This design was run with modified .lib files in place of the original ASAP7 PDK's. Gate delays, capacitances and power were changed (see the excerpt below), so these are not the results of the original ASAP7. The PDK's .lef, .gds and wire RC files are unchanged.

$ cat config.mk
export PLATFORM = asap7
export DESIGN_NAME = blk_stage3
export DESIGN_NICKNAME = d
export VERILOG_FILES = /design/src/rtl/blk_stage3_pkg.sv /design/src/rtl/blk_stage3_shreg.sv /design/src/rtl/blk_stage3.sv
export SDC_FILE = /design/constraint.sdc
export NUM_CORES = 1
export LEC_CHECK = 0
export ABC_AREA = 1
export BUFFER_PORTS_ARGS = -buffer_cell BUFx2_ASAP7_75t_R
export CAP_MARGIN = 5
export CORE_MARGIN = 2
export CORE_UTILIZATION = 45
export CORNER = TC
export CTS_BUF_LIST = BUFx4_ASAP7_75t_R
export DETAILED_ROUTE_END_ITERATION = 8
export GPL_ROUTABILITY_DRIVEN = 0
export PLACE_DENSITY_LB_ADDON = 0.15
export SLEW_MARGIN = 10
export SYNTH_ARGS = -nofsm -noshare
export SYNTH_HDL_FRONTEND = slang
export SYNTH_SLANG_ARGS = --single-unit
export TC_NLDM_LIB_FILES = /design/modified/asap7sc7p5t_AO_RVT_TT_nldm_211120.lib /design/modified/asap7sc7p5t_INVBUF_RVT_TT_nldm_220122.lib /design/modified/asap7sc7p5t_OA_RVT_TT_nldm_211120.lib /design/modified/asap7sc7p5t_SIMPLE_RVT_TT_nldm_211120.lib /design/modified/asap7sc7p5t_SEQ_RVT_TT_nldm_220123.lib
$ cat constraint.sdc
# times in ps, capacitances in fF
create_clock -name clk -period 360 [get_ports clk]
set_input_delay 18 -clock clk [delete_from_list [all_inputs] [get_ports clk]]
set_output_delay 18 -clock clk [all_outputs]
set_load 1 [all_outputs]
$ cat src/rtl/blk_stage3_pkg.sv
// ---------------------------------------------------------------------------
// blk_stage3_pkg
// Shared types and constants for the blk_stage3 serial-capture stage.
//   blk_stage3_state_t   : capture FSM states (IDLE, SHIFT, PAR, HOLD)
//   BLK_STAGE3_WIDTH_DEF : default number of data bits per frame
// ---------------------------------------------------------------------------
package blk_stage3_pkg;

  typedef enum logic [1:0] {
    IDLE  = 2'd0,
    SHIFT = 2'd1,
    PAR   = 2'd2,
    HOLD  = 2'd3
  } blk_stage3_state_t;

  localparam int BLK_STAGE3_WIDTH_DEF = 8;

endpackage

$ cat src/rtl/blk_stage3_shreg.sv
// ---------------------------------------------------------------------------
// blk_stage3_shreg
// WIDTH-bit indexed-load shift register with bit counter. Each shift writes
// i_bit at the position given by the counter, so bit 0 is the first bit
// received (LSB first).
// Ports:
//   clk          : clock, rising edge
//   rst_n        : synchronous active-low reset
//   i_clear      : start of frame, counter back to 0
//   i_shift      : load i_bit at the current index, advance counter
//   i_bit        : serial data bit
//   o_word       : registered word assembled so far
//   o_wordNext   : o_word with i_bit merged at the current index
//   o_last       : counter points at bit WIDTH-1
// ---------------------------------------------------------------------------
module blk_stage3_shreg #(
  parameter int WIDTH = 8
) (
  input  logic             clk,
  input  logic             rst_n,
  input  logic             i_clear,
  input  logic             i_shift,
  input  logic             i_bit,
  output logic [WIDTH-1:0] o_word,
  output logic [WIDTH-1:0] o_wordNext,
  output logic             o_last
);

  localparam int CW = $clog2(WIDTH);
  localparam logic [CW-1:0] LAST_IDX = CW'(WIDTH - 1);

  logic [CW-1:0]    r_cnt;
  logic [WIDTH-1:0] r_word;

  // Counter saturates at WIDTH-1 instead of wrapping; the next start bit
  // brings it back to 0.
  always_ff @(posedge clk) begin
    if (!rst_n) begin
      r_cnt  <= '0;
      r_word <= '0;
    end else if (i_clear) begin
      r_cnt <= '0;
    end else if (i_shift) begin
      r_word[r_cnt] <= i_bit;
      if (r_cnt != LAST_IDX) begin
        r_cnt <= r_cnt + 1'b1;
      end
    end
  end

  // The top loads the output word on the same edge that samples the last
  // bit, so it needs the word including the bit being sampled right now.
  always_comb begin
    o_wordNext        = r_word;
    o_wordNext[r_cnt] = i_bit;
  end

  assign o_word = r_word;
  assign o_last = (r_cnt == LAST_IDX);

endmodule

$ cat src/rtl/blk_stage3.sv
// ---------------------------------------------------------------------------
// blk_stage3
// Serial-capture stage: detects a start bit on in1, shifts in WIDTH data
// bits LSB first, optionally checks an even-parity bit, and holds the word
// on a valid/ready interface. Line activity while a word is unaccepted is
// dropped and flagged in the sticky ovr flag.
// Optional feature macro: BLK_STAGE3_PARITY_EN (adds PAR state and perr).
// Ports:
//   clk    : clock, rising edge
//   rst_n  : synchronous active-low reset
//   in1    : serial line, idles at 0
//   ready  : downstream accepts data when high together with valid
//   data   : captured word, bit 0 = first data bit received
//   valid  : data/perr hold a word not yet accepted
//   perr   : parity error of the word in data (0 without parity)
//   ovr    : sticky overrun flag, cleared only by reset
// ---------------------------------------------------------------------------
module blk_stage3
  import blk_stage3_pkg::*;
#(
  parameter int WIDTH = BLK_STAGE3_WIDTH_DEF
) (
  input  logic             clk,
  input  logic             rst_n,
  input  logic             in1,
  input  logic             ready,
  output logic [WIDTH-1:0] data,
  output logic             valid,
  output logic             perr,
  output logic             ovr
);

  blk_stage3_state_t r_state;
  logic [WIDTH-1:0]  r_data;
  logic              r_valid;
  logic              r_ovr;

  logic              w_clear;
  logic              w_shift;
  logic              w_last;
  logic [WIDTH-1:0]  w_word;
  logic [WIDTH-1:0]  w_wordNext;

`ifdef BLK_STAGE3_PARITY_EN
  logic              r_perr;
`endif

  // A start bit is seen in IDLE, and also on a handshake edge in HOLD so
  // back-to-back frames need no idle cycle.
  assign w_clear = in1 && ((r_state == IDLE) || ((r_state == HOLD) && ready));
  assign w_shift = (r_state == SHIFT);

  blk_stage3_shreg #(
    .WIDTH(WIDTH)
  ) u_shreg (
    .clk       (clk),
    .rst_n     (rst_n),
    .i_clear   (w_clear),
    .i_shift   (w_shift),
    .i_bit     (in1),
    .o_word    (w_word),
    .o_wordNext(w_wordNext),
    .o_last    (w_last)
  );

  // Capture FSM with registered outputs.
  always_ff @(posedge clk) begin
    if (!rst_n) begin
      r_state <= IDLE;
      r_data  <= '0;
      r_valid <= 1'b0;
      r_ovr   <= 1'b0;
`ifdef BLK_STAGE3_PARITY_EN
      r_perr  <= 1'b0;
`endif
    end else begin
      case (r_state)
        IDLE: begin
          if (in1) begin
            r_state <= SHIFT;
          end
        end
        SHIFT: begin
          if (w_last) begin
`ifdef BLK_STAGE3_PARITY_EN
            r_state <= PAR;
`else
            r_data  <= w_wordNext;
            r_valid <= 1'b1;
            r_state <= HOLD;
`endif
          end
        end
`ifdef BLK_STAGE3_PARITY_EN
        PAR: begin
          // Even parity over data bits plus parity bit: nonzero XOR is an error.
          r_data  <= w_word;
          r_perr  <= (^w_word) ^ in1;
          r_valid <= 1'b1;
          r_state <= HOLD;
        end
`endif
        HOLD: begin
          if (ready) begin
            r_valid <= 1'b0;
            r_state <= in1 ? SHIFT : IDLE;
          end else if (in1) begin
            r_ovr <= 1'b1;
          end
        end
        default: begin
          r_state <= IDLE;
        end
      endcase
    end
  end

  assign data  = r_data;
  assign valid = r_valid;
  assign ovr   = r_ovr;
`ifdef BLK_STAGE3_PARITY_EN
  assign perr  = r_perr;
`else
  assign perr  = 1'b0;
`endif

endmodule

$ cat asap7_excerpts/config.mk
# Excerpt of asap7/config.mk
# A value set with ?= is a default, which the design's own settings replace.
export DONT_USE_CELLS          = *x1p*_ASAP7* *xp*_ASAP7*
export DONT_USE_CELLS          += SDF* ICG*
export PLACE_DENSITY ?= 0.60
export MIN_ROUTING_LAYER       ?= M2
export MIN_CLK_ROUTING_LAYER   ?= M4
export MAX_ROUTING_LAYER       ?= M7
$ cat asap7_excerpts/tech.lef
# Excerpt of asap7/lef/asap7_tech_1x_201209.lef
LAYER M1
  TYPE ROUTING ;
  DIRECTION VERTICAL ;
  PITCH 0.036 ;
  WIDTH 0.018 ;
END M1
LAYER M2
  TYPE ROUTING ;
  DIRECTION HORIZONTAL ;
  WIDTH 0.018 ;
  PITCH 0.045 0.036 ;
END M2
LAYER M3
  TYPE ROUTING ;
  DIRECTION VERTICAL ;
  PITCH 0.036 ;
  WIDTH 0.018 ;
END M3
LAYER M4
  TYPE ROUTING ;
  DIRECTION HORIZONTAL ;
  PITCH 0.048 ;
  WIDTH 0.024 ;
END M4
LAYER M5
  TYPE ROUTING ;
  DIRECTION VERTICAL ;
  PITCH 0.048 ;
  WIDTH 0.024 ;
END M5
LAYER M6
  TYPE ROUTING ;
  DIRECTION HORIZONTAL ;
  PITCH 0.064 ;
  WIDTH 0.032 ;
END M6
LAYER M7
  TYPE ROUTING ;
  DIRECTION VERTICAL ;
  PITCH 0.064 ;
  WIDTH 0.032 ;
  TYPE ROUTING ;
  DIRECTION VERTICAL ;
END M7
# Excerpt of asap7/lef/asap7sc7p5t_28_R_1x_220121a.lef
SITE asap7sc7p5t
  CLASS CORE ;
  SIZE 0.054 BY 0.270 ;
END asap7sc7p5t
$ cat asap7_excerpts/setRC.tcl
# Excerpt of asap7/setRC.tcl
# kohm/um and fF/um, for estimates until the routed wires are extracted.
set_layer_rc -layer M2 -resistance 4.62311E-02 -capacitance 1.84542E-01
set_layer_rc -layer M3 -resistance 3.63251E-02 -capacitance 1.53955E-01
set_layer_rc -layer M4 -resistance 2.03083E-02 -capacitance 1.89434E-01
set_layer_rc -layer M5 -resistance 1.93005E-02 -capacitance 1.71593E-01
set_layer_rc -layer M6 -resistance 1.18619E-02 -capacitance 1.76146E-01
set_layer_rc -layer M7 -resistance 1.25311E-02 -capacitance 1.47030E-01
set_wire_rc -signal -resistance 3.23151E-02 -capacitance 1.73323E-01
set_wire_rc -clock -resistance 5.13971E-02 -capacitance 1.44549E-01
$ cat asap7_excerpts/modified/cells.lib
/* modified .lib: these are not the original PDK's values */
/* Excerpt of the modified library that the flow read. It holds, for a selection of cell families,
   the type with the most total area after synthesis of run 1. Some cells of the worst setup path
   after layout of run 1 are included. Delay tables are given for some arcs of that path, cut to the
   rows and columns near its slews and loads. The other tables are samples, cut to their first index
   points. All files have the units and conditions of the first. Everything else is left out. */
/* /design/modified/asap7sc7p5t_AO_RVT_TT_nldm_211120.lib (modified) */
library (asap7sc7p5t_AO_RVT_TT_nldm_211120) {
  delay_model : table_lookup;
  capacitive_load_unit (1,ff);
  leakage_power_unit : "1pW";
  time_unit : "1ps";
  voltage_unit : "1V";
  nom_voltage : 0.7;
  lu_table_template (delay_template_7x7_x1) {
    variable_1 : input_net_transition;
    variable_2 : total_output_net_capacitance;
  }
  cell (AOI21x1_ASAP7_75t_R) {
    area : 0.11664;
    leakage_power () {
      value : 102.837;
    }
    pin (Y) {
      direction : output;
      function : "(!A1 * !B) + (!A2 * !B)";
      max_capacitance : 23.04;
      timing () {
        related_pin : "A1";
        timing_sense : negative_unate;
        timing_type : combinational;
        cell_rise (delay_template_7x7_x1) {
          index_1 ("5, 10, 20");
          index_2 ("0.36, 0.72, 1.44");
          values ( \
            "10.28, 12.2025, 15.8965", \
            "11.8491, 13.7534, 17.4695", \
            "14.1904, 16.4827, 20.6124" \
          );
        }
      }
    }
    pin (A1) {
      direction : input;
      capacitance : 1.07914;
    }
    pin (A2) {
      direction : input;
      capacitance : 0.93439;
    }
    pin (B) {
      direction : input;
      capacitance : 1.10034;
    }
  }
}
/* /design/modified/asap7sc7p5t_INVBUF_RVT_TT_nldm_220122.lib (modified) */
library (asap7sc7p5t_INVBUF_RVT_TT_nldm_211120) {
  lu_table_template (delay_template_7x7_x1) {
    variable_1 : input_net_transition;
    variable_2 : total_output_net_capacitance;
  }
  cell (BUFx2_ASAP7_75t_R) {
    area : 0.0729;
    leakage_power () {
      value : 218.282;
    }
    pin (Y) {
      direction : output;
      function : "A";
      max_capacitance : 92.16;
      timing () {
        related_pin : "A";
        timing_sense : positive_unate;
        timing_type : combinational;
        cell_rise (delay_template_7x7_x1) {
          index_1 ("5, 10, 20");
          index_2 ("1.44, 2.88");
          values ( \
            "15.9394, 19.0601", \
            "17.6125, 20.6677", \
            "20.6532, 23.729" \
          );
        }
      }
    }
    pin (A) {
      direction : input;
      capacitance : 0.432766;
    }
  }
  cell (INVx1_ASAP7_75t_R) {
    area : 0.04374;
    leakage_power () {
      value : 74.6918;
    }
    pin (Y) {
      direction : output;
      function : "!A";
      max_capacitance : 46.08;
    }
    pin (A) {
      direction : input;
      capacitance : 0.495942;
    }
  }
  cell (INVx2_ASAP7_75t_R) {
    area : 0.05832;
    pin (Y) {
      direction : output;
      function : "!A";
      max_capacitance : 92.16;
      timing () {
        related_pin : "A";
        timing_sense : negative_unate;
        timing_type : combinational;
        cell_rise (delay_template_7x7_x1) {
          index_1 ("5, 10, 20");
          index_2 ("1.44, 2.88");
          values ( \
            "7.33762, 10.6387", \
            "9.35567, 12.6418", \
            "12.5099, 16.7457" \
          );
        }
        cell_fall (delay_template_7x7_x1) {
          index_1 ("40, 80, 160");
          index_2 ("2.88, 5.76");
          values ( \
            "19.5204, 27.3816", \
            "25.8839, 36.8838", \
            "34.0551, 49.0512" \
          );
        }
      }
    }
    pin (A) {
      direction : input;
      capacitance : 0.954248;
    }
  }
}
/* /design/modified/asap7sc7p5t_OA_RVT_TT_nldm_211120.lib (modified) */
library (asap7sc7p5t_OA_RVT_TT_nldm_211120) {
  lu_table_template (delay_template_7x7_x1) {
    variable_1 : input_net_transition;
    variable_2 : total_output_net_capacitance;
  }
  power_lut_template (power_template_7x7_x1) {
    variable_1 : input_transition_time;
    variable_2 : total_output_net_capacitance;
  }
  cell (OAI21x1_ASAP7_75t_R) {
    area : 0.11664;
    leakage_power () {
      value : 182.111;
    }
    pin (Y) {
      direction : output;
      function : "(!A1 * !A2) + (!B)";
      max_capacitance : 46.08;
      timing () {
        related_pin : "A1";
        timing_sense : negative_unate;
        timing_type : combinational;
        cell_rise (delay_template_7x7_x1) {
          index_1 ("5, 10, 20");
          index_2 ("0.72, 1.44");
          values ( \
            "10.5382, 13.445", \
            "12.0856, 15.0215", \
            "15.2951, 18.3835" \
          );
        }
      }
      internal_power () {
        related_pin : "B";
        when : "(!A1 * A2)";
        rise_power (power_template_7x7_x1) {
          index_1 ("5, 10, 20");
          index_2 ("0.72, 1.44");
          values ( \
            "0.326415, 0.329921", \
            "0.316908, 0.323257", \
            "0.312776, 0.314631" \
          );
        }
      }
    }
    pin (A1) {
      direction : input;
      capacitance : 1.14577;
    }
    pin (A2) {
      direction : input;
      capacitance : 0.981072;
    }
    pin (B) {
      direction : input;
      capacitance : 1.28821;
    }
  }
}
/* /design/modified/asap7sc7p5t_SIMPLE_RVT_TT_nldm_211120.lib (modified) */
library (asap7sc7p5t_SIMPLE_RVT_TT_nldm_211120) {
  lu_table_template (delay_template_7x7_x1) {
    variable_1 : input_net_transition;
    variable_2 : total_output_net_capacitance;
  }
  power_lut_template (power_template_7x7_x1) {
    variable_1 : input_transition_time;
    variable_2 : total_output_net_capacitance;
  }
  cell (NAND2x1_ASAP7_75t_R) {
    area : 0.08748;
    leakage_power () {
      value : 75.7255;
    }
    pin (Y) {
      direction : output;
      function : "(!A) + (!B)";
      max_capacitance : 46.08;
      timing () {
        related_pin : "A";
        timing_sense : negative_unate;
        timing_type : combinational;
        cell_rise (delay_template_7x7_x1) {
          index_1 ("40, 80");
          index_2 ("0.72, 1.44");
          values ( \
            "22.1848, 26.3331", \
            "30.3588, 36.2414" \
          );
        }
      }
      internal_power () {
        related_pin : "B";
        rise_power (power_template_7x7_x1) {
          index_1 ("5, 10, 20");
          index_2 ("0.72, 1.44, 2.88");
          values ( \
            "0.292781, 0.304428, 0.313861", \
            "0.281263, 0.290388, 0.300943", \
            "0.269869, 0.276812, 0.287329" \
          );
        }
      }
    }
    pin (A) {
      direction : input;
      capacitance : 0.802048;
    }
    pin (B) {
      direction : input;
      capacitance : 0.802168;
    }
  }
  cell (NAND3x2_ASAP7_75t_R) {
    area : 0.2916;
    pin (Y) {
      direction : output;
      function : "(!A) + (!B) + (!C)";
      max_capacitance : 92.16;
      timing () {
        related_pin : "B";
        timing_sense : negative_unate;
        timing_type : combinational;
        cell_rise (delay_template_7x7_x1) {
          index_1 ("20, 40, 80");
          index_2 ("11.52, 23.04, 46.08");
          values ( \
            "40.0165, 64.0888, 112.028", \
            "47.7922, 71.8074, 119.689", \
            "63.332, 87.644, 134.761" \
          );
        }
      }
    }
    pin (A) {
      direction : input;
      capacitance : 2.14151;
    }
    pin (B) {
      direction : input;
      capacitance : 2.09334;
    }
    pin (C) {
      direction : input;
      capacitance : 1.93158;
    }
  }
  cell (NOR2x2_ASAP7_75t_R) {
    area : 0.1458;
    leakage_power () {
      value : 132.942;
    }
    pin (Y) {
      direction : output;
      function : "(!A * !B)";
      max_capacitance : 92.16;
      timing () {
        related_pin : "B";
        timing_sense : negative_unate;
        timing_type : combinational;
        cell_fall (delay_template_7x7_x1) {
          index_1 ("20, 40, 80");
          index_2 ("2.88, 5.76, 11.52");
          values ( \
            "23.4637, 31.4261, 46.2178", \
            "30.9942, 41.3582, 57.4738", \
            "41.0466, 55.3956, 76.7531" \
          );
        }
      }
    }
    pin (A) {
      direction : input;
      capacitance : 1.83425;
    }
    pin (B) {
      direction : input;
      capacitance : 1.94829;
    }
  }
  cell (OR3x1_ASAP7_75t_R) {
    area : 0.08748;
    leakage_power () {
      value : 101.75;
    }
    pin (Y) {
      direction : output;
      function : "(A) + (B) + (C)";
      max_capacitance : 46.08;
      timing () {
        related_pin : "A";
        timing_sense : positive_unate;
        timing_type : combinational;
        cell_rise (delay_template_7x7_x1) {
          index_1 ("5, 10");
          index_2 ("0.72, 1.44");
          values ( \
            "14.103, 17.3469", \
            "15.8792, 19.117" \
          );
        }
      }
    }
    pin (A) {
      direction : input;
      capacitance : 0.579679;
    }
    pin (B) {
      direction : input;
      capacitance : 0.542001;
    }
    pin (C) {
      direction : input;
      capacitance : 0.542281;
    }
  }
  cell (TIELOx1_ASAP7_75t_R) {
    area : 0.04374;
    leakage_power () {
      value : 1.78804;
    }
    pin (L) {
      direction : output;
      function : "0";
    }
  }
  cell (XOR2x2_ASAP7_75t_R) {
    area : 0.16038;
    leakage_power () {
      value : 296.726;
    }
    pin (Y) {
      direction : output;
      function : "(A * !B) + (!A * B)";
      max_capacitance : 92.16;
      timing () {
        related_pin : "A";
        timing_sense : positive_unate;
        timing_type : combinational;
        when : "!B";
        cell_rise (delay_template_7x7_x1) {
          index_1 ("5, 10");
          index_2 ("1.44, 2.88, 5.76");
          values ( \
            "19.4857, 22.7904, 28.4541", \
            "20.5062, 23.8086, 29.4722" \
          );
        }
      }
    }
    pin (A) {
      direction : input;
      capacitance : 0.79192;
    }
    pin (B) {
      direction : input;
      capacitance : 0.835947;
    }
  }
}
/* /design/modified/asap7sc7p5t_SEQ_RVT_TT_nldm_220123.lib (modified) */
library (asap7sc7p5t_SEQ_RVT_TT_nldm_220123) {
  lu_table_template (delay_template_7x7) {
    variable_1 : input_net_transition;
    variable_2 : total_output_net_capacitance;
  }
  power_lut_template (passive_power_template_7x1) {
    variable_1 : input_transition_time;
  }
  cell (DFFHQNx1_ASAP7_75t_R) {
    area : 0.2916;
    leakage_power () {
      value : 188.384;
    }
    pin (QN) {
      direction : output;
      function : "IQN";
      max_capacitance : 46.08;
      timing () {
        related_pin : "CLK";
        timing_sense : non_unate;
        timing_type : rising_edge;
        cell_rise (delay_template_7x7) {
          index_1 ("20, 40");
          index_2 ("2.88, 5.76");
          values ( \
            "98.9705, 119.33", \
            "107.246, 127.599" \
          );
        }
      }
    }
    pin (CLK) {
      direction : input;
      capacitance : 0.450999;
      internal_power () {
        when : "(!D * !QN)";
        fall_power (passive_power_template_7x1) {
          index_1 ("5, 10, 20");
          values ( \
            "0.659913, 0.655966, 0.649182" \
          );
        }
      }
    }
    pin (D) {
      direction : input;
      capacitance : 0.530881;
    }
    ff (IQN,IQNN) {
      clocked_on : "CLK";
      next_state : "!D";
    }
  }
}
# results with the modified .lib
# Yosys cells after proc, flatten, opt, wreduce, memory -nomap -nowiden

Index checks and enable logic that the tools add are counted.

Logic and storage cells: 43
Output and inout port bits: 11
Register bits after elaboration: 23

Reductions and logical operators: 13
Eq/ne operators: 7
$add $sub $neg: 1
Multiplexer cells: 11
Bitwise operators: 3
Magnitude comparators: 2

Operators by type and width:

| operator              | count |
|---|---|
| $reduce_and A3 Y1     | 3 |
| $bwmux W8             | 1 |
| $mux W2               | 3 |
| $ne A2 B2 Y1 const B  | 3 |
| $pmux W2 S3           | 1 |
| $reduce_and A2 Y1     | 3 |
| $lt A3 B4 Y1 const B  | 1 |
| $mux W1               | 4 |
| $add A3 B1 Y3 const B | 1 |
| $demux W1 S3          | 1 |
| $eq A3 B3 Y1 const B  | 1 |
| $ge A3 B1 Y1 const B  | 1 |
| $logic_and A1 B1 Y1   | 3 |
| $ne A3 B3 Y1 const B  | 1 |
| $not A1 Y1            | 3 |
| $eq A2 B1 Y1 const B  | 1 |
| $eq A2 B2 Y1 const B  | 1 |
| $logic_not A2 Y1      | 1 |
| $pmux W1 S2           | 1 |
| $reduce_bool A2 Y1    | 1 |
| $reduce_or A2 Y1      | 1 |
| $logic_or A1 B1 Y1    | 1 |

# Depth between registers and ports, before layout

Gate-level depths: netlist of run 1.

Word-level depth: 6
Depth in mapped cells: 9
Mapped depth without buffers: 8

# Hierarchy

Synthesis of run 1 repeated with hierarchy kept, for this count alone.

Cell total of the unflattened synthesis: 183
Area total of the unflattened synthesis: 21.695 um^2

By module, submodules not included:

| module           | times used | area each (um^2) | cells an instance |
|---|---|---|---|
| blk_stage3_shreg | 1          | 11.052           | 97 |
| blk_stage3       | 1          | 10.643           | 86 |

# Least setup slack after synthesis of run 1

OpenSTA, ideal clock, no wires.

Path type: register to register
From: register r_state[0]
To: register r_data[1] (netlist: data[1])
Arrival: 251.4 ps
Slack: 83.8 ps
Data required time: 335.2 ps
Cell stages (with the launch flop): 7
Cell sequence: DFFHQNx1 -> INVx2 -> NAND2x2 -> NOR2x2 -> NAND2x1 -> NAND2x1 -> INVx2

Longest elaborated chain between the ends: 2

RTL lines:

| item                               | RTL line          | text |
|---|---|---|
| start: declaration                 | blk_stage3.sv:33  | `blk_stage3_state_t r_state;` |
| start signal: assignment           | blk_stage3.sv:106 | `r_state <= in1 ? SHIFT : IDLE;` |
| $eq A2 B1 Y1                       | blk_stage3.sv:77  | `case (r_state)` |
| $reduce_and A2 Y1 (no source line) | n/a               |  |
| end signal: assignment             | blk_stage3.sv:88  | `r_data <= w_wordNext;` |
| end: declaration                   | blk_stage3.sv:34  | `logic [WIDTH-1:0] r_data;` |

Every way passes these cells.
A chain may end at the register's enable or synchronous reset.

# Worst setup path after layout of run 1

From: register u_shreg.r_cnt[1]
To: register r_data[3] (netlist: data[3])

Longest elaborated chain between the ends: 5
Elaborated cells between the ends (all ways): 8
Those cells by class: order compare (2); eq/ne (1); mux (3); reduce/logical (2)

RTL lines:

| item                                                                      | RTL line               | text |
|---|---|---|
| start: declaration                                                        | blk_stage3_shreg.sv:32 | `logic [CW-1:0] r_cnt;` |
| start signal: assignment                                                  | blk_stage3_shreg.sv:46 | `r_cnt <= r_cnt + 1'b1;` |
| $lt A3 B4 Y1 (not written as such) / $ge A3 B1 Y1 (equally long branches) | blk_stage3_shreg.sv:55 | `o_wordNext[r_cnt] = i_bit;` |
| $logic_and A1 B1 Y1 (not written as such)                                 | blk_stage3_shreg.sv:55 |  |
| $mux W1 (not written as such)                                             | blk_stage3_shreg.sv:55 |  |
| $demux W1 S3                                                              | blk_stage3_shreg.sv:55 |  |
| $bwmux W8                                                                 | blk_stage3_shreg.sv:55 |  |

Parallel ways exist; a longest one is shown, timed or not.

# The excerpt's cells in the synthesized netlist of run 1

Cells by type:

| cell                         | count | area (um^2) |
|---|---|---|
| DFFHQNx1                     | 22    | 6.415 |
| NAND2x1                      | 40    | 3.499 |
| OAI21x1                      | 27    | 3.149 |
| INVx1                        | 32    | 1.400 |
| AOI21x1                      | 10    | 1.166 |
| INVx2                        | 12    | 0.700 |
| BUFx2                        | 6     | 0.437 |
| NAND3x2                      | 1     | 0.292 |
| OR3x1                        | 2     | 0.175 |
| XOR2x2                       | 1     | 0.160 |
| NOR2x2                       | 1     | 0.146 |
| TIELOx1                      | 1     | 0.044 |
| types not in the excerpt (9) | 18    | 2.143 |
| total                        | 173   | 19.727 |

# Worst setup path after layout of run 1, arc by arc

Extracted parasitics: loads include the wires, and delays are computed at the effective capacitance, not at the whole load.

Path type: register to register
Launch clock arrival: 48.2 ps

Arcs:

| cell     | arc       | edges        | input wire delay (ps) | input slew (ps) | fanout | load capacitance (fF) | cell delay (ps) | arrival at the output (ps) |
|---|---|---|---|---|---|---|---|---|
| DFFHQNx1 | CLK -> QN | rise -> rise | 0.0                   | 23.1            | 5      | 5.16                  | 116.2           | 164.4 |
| INVx2    | A -> Y    | rise -> fall | 0.3                   | 88.2            | 3      | 3.75                  | 30.0            | 194.7 |
| NAND3x2  | B -> Y    | fall -> rise | 0.2                   | 36.4            | 11     | 12.95                 | 48.5            | 243.4 |
| NOR2x2   | B -> Y    | rise -> fall | 1.8                   | 77.3            | 9      | 7.84                  | 61.8            | 307.0 |
| NAND2x1  | A -> Y    | fall -> rise | 0.4                   | 71.8            | 1      | 1.16                  | 32.0            | 339.4 |
| NAND2x1  | B -> Y    | rise -> fall | 0.1                   | 32.1            | 1      | 1.10                  | 14.2            | 353.8 |
| INVx2    | A -> Y    | fall -> rise | 0.1                   | 16.3            | 1      | 0.68                  | 9.3             | 363.1 |

Arrival: 363.2 ps
Data required time: 396.0 ps
Slack: 32.8 ps

# results with the modified .lib
==> results of run 1 <==
[layer usage]
layer	wire [µm]	vias to the layer above
M7	0	-
M6	0	0
M5	9	0
M4	17	13
M3	162	30
M2	131	671
M1	-	539
[Yosys cell counts, types with 2 or more instances]
cell type | count | area (µm²)
NAND2x1_ASAP7_75t_R | 40 | 3.50
INVx1_ASAP7_75t_R | 32 | 1.40
OAI21x1_ASAP7_75t_R | 27 | 3.15
DFFHQNx1_ASAP7_75t_R | 22 | 6.42
INVx2_ASAP7_75t_R | 12 | 0.700
AOI21x1_ASAP7_75t_R | 10 | 1.17
AO21x1_ASAP7_75t_R | 7 | 0.612
BUFx2_ASAP7_75t_R | 6 | 0.437
NAND3x1_ASAP7_75t_R | 3 | 0.481
OA21x2_ASAP7_75t_R | 2 | 0.204
OR3x1_ASAP7_75t_R | 2 | 0.175
[flip-flops by register name (all words and copies together) (netlist names)]
| signal | flops |
|---|---|
| data | 8 |
| u_shreg.o_word | 7 |
| u_shreg.r_cnt | 3 |
| r_state | 2 |
| ovr | 1 |
| valid | 1 |
[power breakdown]
part / internal [W] / leakage, nW / switching (W)
Clock: 0.0000196 / 0.722 / 0.0000232
Sequential: 0.0000862 / 4.00 / 0.00000196
Combinational: 0.00000859 / 16.7 / 0.0000141
[repair_timing]
item / CTS / global route
hold buffers: 2 / 0
resized for setup: 0 / 0
endpoints found under the hold margin: 3 / 0
[per-stage QoR]
step	power [W]	worst slack, ps
floorplan	0.000112	83.8
global placement	0.000114	34.0
detailed placement	0.000114	27.9
CTS	0.000154	31.0
global route	0.000158	15.2
finish	0.000154	32.8
[worst min-delay path by stage]
| stage | startpoint | to | slack [ps] | cells past startpoint |
|---|---|---|---|---|
| after floorplan | ready | ovr | 30 | 2 |
| after global placement | ready | ovr | 49 | 3 |
| after detailed placement | ready | ovr | 50 | 3 |
| after CTS | in1 | r_state[0] | 3 | 3 |
| after global routing | in1 | r_state[0] | 4 | 3 |
| final | in1 | r_state[0] | 3 | 3 |
[kinds of logic after synthesis]
| logic type | synth area share |
|---|---|
| and+or+nand+nor | 0.245 |
| AOI/OAI and AO/OA | 0.260 |
| buffers and inverters | 0.160 |
| xor gates and xnor gates | 0.00813 |
| DFF | 0.325 |
| other | 0.00222 |
[tightest hold or removal path, stage by stage]
cell and delay, ps:
BUFx2_ASAP7_75t_R 27, OAI21x1_ASAP7_75t_R 19, AOI21x1_ASAP7_75t_R 10
[layout by cell type, fill, tap and decap left out]
cell	netlist	layout
BUFx2_ASAP7_75t_R	6	15
OAI21x1_ASAP7_75t_R	27	27
XOR2x2_ASAP7_75t_R	1	1
OA21x2_ASAP7_75t_R	2	2
NAND3x1_ASAP7_75t_R	3	3
NAND3x2_ASAP7_75t_R	1	1
OR3x1_ASAP7_75t_R	2	2
BUFx3_ASAP7_75t_R	0	3
NOR2x2_ASAP7_75t_R	1	1
TIELOx1_ASAP7_75t_R	1	1
BUFx4_ASAP7_75t_R	0	3
AO21x1_ASAP7_75t_R	7	7
NOR2x1_ASAP7_75t_R	1	1
NAND2x1_ASAP7_75t_R	40	40
NAND2x2_ASAP7_75t_R	1	1
AOI21x1_ASAP7_75t_R	10	10
DFFHQNx1_ASAP7_75t_R	22	22
INVx1_ASAP7_75t_R	32	32
INVx2_ASAP7_75t_R	12	12
INVx4_ASAP7_75t_R	1	2
[cell type report]
| type | instances | area (µm²) |
|---|---|---|
| clock buffers | 3 | 0.306 |
| clock inverters | 1 | 0.0875 |
| fillers | 231 | 18.7 |
| inverters | 45 | 2.19 |
| multi-input cells | 96 | 10.1 |
| flip-flops and latches | 22 | 6.42 |
| well taps | 46 | 1.34 |
| tie cells | 1 | 0.0437 |
| repair buffers | 18 | 1.36 |
==> results.md, run 1 <==
- Final number of max-transition violations: 0
- Wire length of the first global-routing pass: 544 µm
- Cell Count Post-Placement: 226
- TritonCTS sink count: 22
- Width of the die: 10.6 µm
- Sum of net half-perimeters after detailed placement: 257 µm
- M3 track demand over resource: 0.0789
- RSZ-0062 raised after global routing: false
- Die Y: 10.6 µm
- Insertion delay of the later-clocked pin in the worst-skew pair: 49 ps
- Arrival time of the worst setup path: 363 ps
- CP endpoint: data[3]
- Slew at the pin with the worst max-slew slack: 88.2 ps
- Result of the run: complete, no violations
- M2 capacity usage during global routing: 0.0767
- Global-route layer with the greatest usage: M3
- Period minus WS final: 327 ps
- Pin count of the biggest net entering global routing: 18
- Total I/O pin count: 15
- Area of the placeable core: 40.6 µm²
- Critical Path, Cell by Cell: INVx2, NAND3x2, NOR2x2, NAND2x1, NAND2x1, INVx2
- Per-cell routed wire length: 1.38 µm
- Clock tree from TritonCTS: built
- Startpoint type of the worst setup path: flip-flop
- Count of nets left with antenna violations after detail routing: 0
- Highest achievable clock rate: 3060 MHz
- Wire length after detailed routing: 320 µm
- Setup Crit Path Kind: reg2reg
- Power density over the cells: 7030 mW/mm²
- Instance count on the critical path: 6
- H-Tree Depth: 1
- Portion of the post-synthesis area used by sequential elements: 0.325
- Setup violators final: 0
- Hold Fails Final Rpt: 0
- Initial core utilization: 0.486
- Remaining routing DRC violations: 0
- Syn_nets: 177
- Fraction of registers with async set/reset: 0
- Clock buffers created by TritonCTS: 3
- Utilization of the core after routing: 0.539
- Maximum fanout encountered on the critical timing path: 11
- Initial detailed-routing violation count: 16
- Setup fix buffers added after clock tree synthesis: 0
- Row count: 23
- Required time of the worst setup path: 396 ps
- Static leakage: 21.4 nW
- M4 track demand over resource in global routing: 0.0144
- Peak ir drop on the vdd network: 2.60 mV
- DR pass1 iterations: 2
- Nature of the critical path endpoint: flip-flop
- Buffers added on ports: 13
- Bufs and invs on worst path: 2
- Number of synthesis warnings: 1
- Cell area after placement: 21.3 µm²
- Post-synthesis cell area: 19.7 µm²
- Fraction of layout instances using a drive strength above 1: 0.220
- Total negative slack: 0 ps
- Final design instance area without fill: 21.9 µm²
- Final #Nets: 191
- Cells on worst reg2reg path: 6
- MaxCap Viol Count: 0
- Vias in the first global route: 1,219
- Slowest cell on the critical path: DFFHQNx1_ASAP7_75t_R
- Count of unique library cells instantiated by Yosys: 21
- Worst hold path class: in2reg
- Clock-pin slew of the registers on the worst-case setup and hold paths: 23 ps
- Critical register-to-register path endpoint: data[3]
- Register-to-register setup slack: 33 ps
- Overall overflow remaining after global route: 0
- Worst slew slack as a fraction of its limit: 0.725
- Most instantiated flip-flop cell in the synthesis netlist: DFFHQNx1_ASAP7_75t_R
- Startpoint of the most critical setup path: u_shreg.r_cnt[1]
- Critical path's top delay family: simple AND/OR/NAND/NOR gates
- Routed via count: 1,253
- Average cell area after synthesis: 0.114 µm²
- Layout Area Growth over Synthesis: 10.8%
- Fin Clk Skew: 2.09 ps
- Die Outline Area: 113 µm²
- Fin cells: 232
- Worst hold slack after final layout: 2.63 ps
- Overall routing resource usage: 0.0374
- Flops & latches, synth: 22
- Ant. Diodes: 0
- Syn Inst Count: 173
- Clock root buffer: BUFx4_ASAP7_75t_R
- CP max stage delay: 116 ps
- Average vias per placed instance: 5.40
- Maximum count of clock buffers along a single path: 2
- Period utilization: 0.909
- Startpoint of the lowest-slack register-to-register path: u_shreg.r_cnt[1]
Power figures use the tool's default switching activity.
==> run 2: changes to the inputs <==
CELL_PAD_IN_SITES_DETAIL_PLACEMENT = 0   (was default)
CELL_PAD_IN_SITES_GLOBAL_PLACEMENT = 1   (was default)
SKIP_CTS_REPAIR_TIMING = 1   (was default)
# results with the modified .lib
==> run 2 against run 1 <==
Against the previous run: hold slack improved by 3.0 ps; wire length decreased by 0.63%; setup slack got worse by 2.8 ps; critical path type unchanged; largest cell class unchanged; sequential share of layout area increased by 0.12 points; global-route usage about the same; register-to-register slack got worse by 3 ps; critical path depth unchanged; die area unchanged; combinational power about the same; highest routed layer unchanged; total power decreased by 3.1%; sequential cell count unchanged; largest power group unchanged; fmax decreased by 0.86%.
==> results.md, run 2 (synthesis results as in run 1) <==
- Sw power: 0.0000359 W (-8.4%)
- Remaining routing DRC violations: 0 (unchanged)
- Width of the die: 10.6 µm (unchanged)
- Bufs and invs on worst path: 2 (unchanged)
- Slew at the pin with the worst max-slew slack: 90.6 ps (+2.48 ps)
- Max reg flops: 8 (unchanged)
- Initial detailed-routing violation count: 6 (-10)
- Routed via count: 1,253 (unchanged)
- Peak ir drop on the vdd network: 2.14 mV (-18%)
- Pin count of the biggest net entering global routing: 18 (unchanged)
- Period utilization: 0.917 (+0.00792)
- Switching power as a share of total power: 0.241 (-0.0141)
- Utilization of the core after routing: 0.536 (-0.00216)
- H-Tree Depth: 1 (unchanged)
- Critical path's top delay family: simple AND/OR/NAND/NOR gates
- Ant. Diodes: 0 (unchanged)
- Final #Nets: 191 (unchanged)
- Clock root buffer: BUFx4_ASAP7_75t_R
- Worst hold path class: in2reg
- Commonest non-fill, non-tap cell in the layout: NAND2x1_ASAP7_75t_R
- Sum of net half-perimeters after detailed placement: 257 µm (unchanged)
- Row count: 23 (unchanged)
- Total negative slack: 0 ps (unchanged)
- Wire length after detailed routing: 318 µm (-0.63%)
- Clock network fraction of design power: 0.254 (-0.025)
- MaxCap Viol Count: 0 (unchanged)
- Initial core utilization: 0.486 (unchanged)
- Setup violators final: 0 (unchanged)
- Hold Fails Final Rpt: 0 (unchanged)
- Number of filler cells placed in the layout: 257 (+11%)
- Power share of the combinational group: 0.153 (+0.005)
- Buffers added on ports: 13 (unchanged)
- Period minus WS final: 330 ps (+2.85 ps)
- Layout Area Growth over Synthesis: 10.3%
- Wire length of the first global-routing pass: 547 µm (+0.55%)
- Static leakage: 21.3 nW (-0.70%)
- Per-cell routed wire length: 1.38 µm (-0.19%)
- Average vias per placed instance: 5.42 (+0.43%)
- Vias in the first global route: 1,196 (-1.9%)
- Insertion delay of the later-clocked pin in the worst-skew pair: 48 ps (about the same)
- Highest achievable clock rate: 3030 MHz (-0.86%)
- Count of nets left with antenna violations after detail routing: 0 (unchanged)
- RSZ-0062 raised after global routing: false
- Maximum fanout encountered on the critical timing path: 11 (unchanged)
- Total I/O pin count: 15 (unchanged)
- Final number of max-transition violations: 0 (unchanged)
- Critical Path, Cell by Cell: INVx2, NAND3x2, NOR2x2, NAND2x1, NAND2x1, INVx2
- Clock-pin slew of the registers on the worst-case setup and hold paths: 21 ps (-2 ps)
- Power density over the cells: 6840 mW/mm² (-2.7%)
- Clock tree from TritonCTS: built
- Fin Clk Skew: 2.62 ps (+0.530 ps)
- Startpoint type of the worst setup path: flip-flop
- Register share of total power: 0.593 (+0.019)
- Setup Crit Path Kind: reg2reg
- Required time of the worst setup path: 393 ps (-3 ps)
- TritonCTS sink count: 22 (unchanged)
- Result of the run: complete, no violations
- DR pass1 iterations: 3 (+1)
- Overall overflow remaining after global route: 0 (unchanged)
- Arrival time of the worst setup path: 363 ps (about the same)
- Commonest cells after routing, fill and taps aside: NAND2x1_ASAP7_75t_R (40), INVx1_ASAP7_75t_R (32), OAI21x1_ASAP7_75t_R (27)
- CP max stage delay: 117 ps (about the same)
- Maximum count of clock buffers along a single path: 2 (unchanged)
- Internal power: 0.000113 W (-1.2%)
- Clock buffers created by TritonCTS: 3 (unchanged)
- Fraction of layout instances using a drive strength above 1: 0.216 (-0.00421)
- Die Outline Area: 113 µm² (unchanged)
- Die Y: 10.6 µm (unchanged)
- Nature of the critical path endpoint: flip-flop
- Overall routing resource usage: 0.0378 (+0.000440)
- Slowest cell on the critical path: DFFHQNx1_ASAP7_75t_R
- Area of the placeable core: 40.6 µm² (unchanged)
- Worst slew slack as a fraction of its limit: 0.717 (-0.00775)
[run 2: area by class of cell]
cell class	instances	area, µm²	share of cell area
multi-input combinational	96	10.1	0.465
sequential	22	6.42	0.295
inverter	45	2.19	0.100
timing repair buffer	18	1.36	0.0623
tap	46	1.34	0.0616
clock buffer	3	0.306	0.0141
tie	1	0.0437	0.00201
[run 2: power by group through the flow]
stage / clock network [W] / registers (W) / logic, W
6_report: 0.0000378 / 0.0000883 / 0.0000227
2_1_floorplan: 0 / 0.0000913 / 0.0000209
4_1_cts: 0.0000392 / 0.0000883 / 0.0000226
3_5_place_dp: 0 / 0.0000917 / 0.0000225
3_3_place_gp: 0 / 0.0000916 / 0.0000224
5_1_grt: 0.0000413 / 0.0000883 / 0.0000243
[run 2: metal layers]
layer	vias up	wire [µm]	global-route usage
M1	538	-	-
M2	675	136	0.0837
M3	26	149	0.0701
M4	14	17	0.0144
M5	0	15	0.0163
M6	0	0	0
M7	-	0	0
[run 2: worst register-to-register path, stage delays in order, from the launching register on]
cell                  delay, ps
DFFHQNx1_ASAP7_75t_R        117
INVx2_ASAP7_75t_R            31
NAND3x2_ASAP7_75t_R          48
NOR2x2_ASAP7_75t_R           65
NAND2x1_ASAP7_75t_R          32
NAND2x1_ASAP7_75t_R          14
INVx2_ASAP7_75t_R             9
[run 2: worst paths after layout]
kind                                        from  cells after the start  slack, ps         end
worst max-delay path            u_shreg.r_cnt[1]                      6         30     data[6]
worst min-delay path                         in1                      3          6  r_state[0]
worst max register to register  u_shreg.r_cnt[1]                      6         30     data[6]
worst min register to register               ovr                      1         79         ovr
[run 2: metrics by stage]
stage	setup WS, ps	hold WS (ps)	power (W)	instances	cell area [µm²]
floorplan	83.8	29.7	0.000112	173	19.7
global placement	36.4	48.9	0.000114	226	21.3
detailed placement	26.9	49.8	0.000114	226	21.3
CTS	30.4	-8.12	0.000150	229	21.6
global route	15.0	7.63	0.000154	231	21.8
finish	29.9	5.59	0.000149	231	21.8
==> run 3: changes to the inputs <==
CTS_CLUSTER_DIAMETER = 8   (was default)
MAX_ROUTING_LAYER = M5   (was default)
# results with the modified .lib
==> run 3 against run 2 <==
Against the previous run: non-clock buffer count is the same; die area did not move; fmax is 0.33% lower; design area is the same; largest power group unchanged.
==> results.md, run 3 (synthesis results as in run 1) <==
- Vias in the first global route: 1,181 (-1.3%)
- Count of nets left with antenna violations after detail routing: 0 (unchanged)
- Slew at the pin with the worst max-slew slack: 90.6 ps (-0.00565 ps)
- Final number of max-transition violations: 0 (unchanged)
- Maximum count of clock buffers along a single path: 2 (unchanged)
- Per-cell routed wire length: 1.39 µm (+0.63%)
- Wire length after detailed routing: 320 µm (+0.63%)
- Multi-input logic area: 10.1 µm² (unchanged)
- Required time of the worst setup path: 393 ps (about the same)
- Fraction of layout instances using a drive strength above 1: 0.216 (unchanged)
- Total I/O pin count: 15 (unchanged)
- Max reg flops: 8 (unchanged)
- Wire length of the first global-routing pass: 535 µm (-2.2%)
- Clock root buffer: BUFx4_ASAP7_75t_R
- Power density over the cells: 6860 mW/mm² (+0.37%)
- Area of the placeable core: 40.6 µm² (unchanged)
- Number of filler cells placed in the layout: 248 (-3.5%)
- Critical path's top delay family: simple AND/OR/NAND/NOR gates
- Hold Fails Final Rpt: 0 (unchanged)
- Arrival time of the worst setup path: 364 ps (about the same)
- Routed via count: 1,249 (-0.32%)
- Period utilization: 0.920 (+0.00306)
- Period minus WS final: 331 ps (+1.10 ps)
- Nature of the critical path endpoint: flip-flop
- Sum of net half-perimeters after detailed placement: 258 µm (about the same)
- RSZ-0062 raised after global routing: false
- Clock buffers created by TritonCTS: 3 (unchanged)
- Pin count of the biggest net entering global routing: 18 (unchanged)
- Fin Clk Skew: 2.53 ps (-0.0893 ps)
- Setup Crit Path Kind: reg2reg
- TritonCTS sink count: 22 (unchanged)
- Insertion delay of the later-clocked pin in the worst-skew pair: 48 ps (about the same)
- Static leakage: 21.3 nW (unchanged)
- Die Outline Area: 113 µm² (unchanged)
- Post-route worst setup slack: 28.8 ps (-1.10 ps)
- Setup violators final: 0 (unchanged)
- Critical Path, Cell by Cell: INVx2, NAND3x2, NOR2x2, NAND2x1, NAND2x1, INVx2
- Highest achievable clock rate: 3020 MHz (-0.33%)
- Width of the die: 10.6 µm (unchanged)
- Remaining routing DRC violations: 0 (unchanged)
- Commonest non-fill, non-tap cell in the layout: NAND2x1_ASAP7_75t_R
- Clock tree from TritonCTS: built
- CP max stage delay: 117 ps (about the same)
- Initial core utilization: 0.486 (unchanged)
- Row count: 23 (unchanged)
- Ant. Diodes: 0 (unchanged)
- Startpoint type of the worst setup path: flip-flop
- Bufs and invs on worst path: 2 (unchanged)
- Cell Count Post-Placement: 226 (unchanged)
- Fin cells: 231 (unchanged)
- Slowest cell on the critical path: DFFHQNx1_ASAP7_75t_R
- Setup slack after placement: 28.0 ps (+1.12 ps)
- FF/Latch Area: 6.42 µm² (unchanged)
- Total negative slack: 0 ps (unchanged)
- Worst hold path class: in2reg
- Commonest cells after routing, fill and taps aside: NAND2x1_ASAP7_75t_R (40), INVx1_ASAP7_75t_R (32), OAI21x1_ASAP7_75t_R (27)
- Final #Nets: 191 (unchanged)
- DR pass1 iterations: 3 (unchanged)
- H-Tree Depth: 1 (unchanged)
- Overall overflow remaining after global route: 0 (unchanged)
- Overall routing resource usage: 0.0481 (+0.0102)
- Buffers added on ports: 13 (unchanged)
- Maximum fanout encountered on the critical timing path: 11 (unchanged)
- Die Y: 10.6 µm (unchanged)
- MaxCap Viol Count: 0 (unchanged)
- Worst slew slack as a fraction of its limit: 0.717 (about the same)
- Layout Area Growth over Synthesis: 10.3% (unchanged)
- Average vias per placed instance: 5.41 (-0.32%)
- Result of the run: complete, no violations
- Peak ir drop on the vdd network: 2.19 mV (+2.3%)
- Clock-pin slew of the registers on the worst-case setup and hold paths: 22 ps (about the same)
- Initial detailed-routing violation count: 16 (+10)
run 3: path summary, 6_finish.rpt:
check	start	end	slack (ps)	depth (start not counted)
setup / recovery	u_shreg.r_cnt[1]	data[5]	29	6
hold / removal	in1	r_state[0]	5	3
setup reg to reg	u_shreg.r_cnt[1]	data[5]	29	6
hold reg to reg	ovr	ovr	80	1
run 3: area by class of cell:
cell class                 instances  share of cell area
multi-input combinational         96               0.465
sequential                        22               0.295
inverter                          45               0.100
timing repair buffer              18              0.0623
tap                               46              0.0616
clock buffer                       3              0.0141
tie                                1             0.00201
run 3: through the flow:
step | hold WS, ps | power, W | cell area (µm²) | util
2_1_floorplan | 29.7 | 0.000112 | 19.7 | -
3_3_place_gp | 48.9 | 0.000114 | 21.3 | 0.525
3_5_place_dp | 49.9 | 0.000114 | 21.3 | 0.525
4_1_cts | -7.90 | 0.000150 | 21.6 | 0.533
5_1_grt | 6.53 | 0.000154 | 21.8 | 0.536
6_report | 4.66 | 0.000149 | 21.8 | 0.536
run 3: tightest hold or removal path: stages:
cell	delay [ps]
BUFx2_ASAP7_75t_R	27
OAI21x1_ASAP7_75t_R	18
AOI21x1_ASAP7_75t_R	11
run 3: power breakdown:
part	internal (W)	switching [W]	total, W
sequential	0.0000863	0.00000197	0.0000883
clock	0.0000180	0.0000203	0.0000383
combinational	0.00000860	0.0000142	0.0000228
total	0.000113	0.0000365	0.000149
run 3: layer usage:
layer,vias to the layer above,wire length [µm],global-route usage
M6,0,0,-
M3,43,148,0.0685
M7,-,0,-
M5,0,13,0.0163
M2,654,135,0.0811
M4,14,22,0.0144
M1,538,-,-
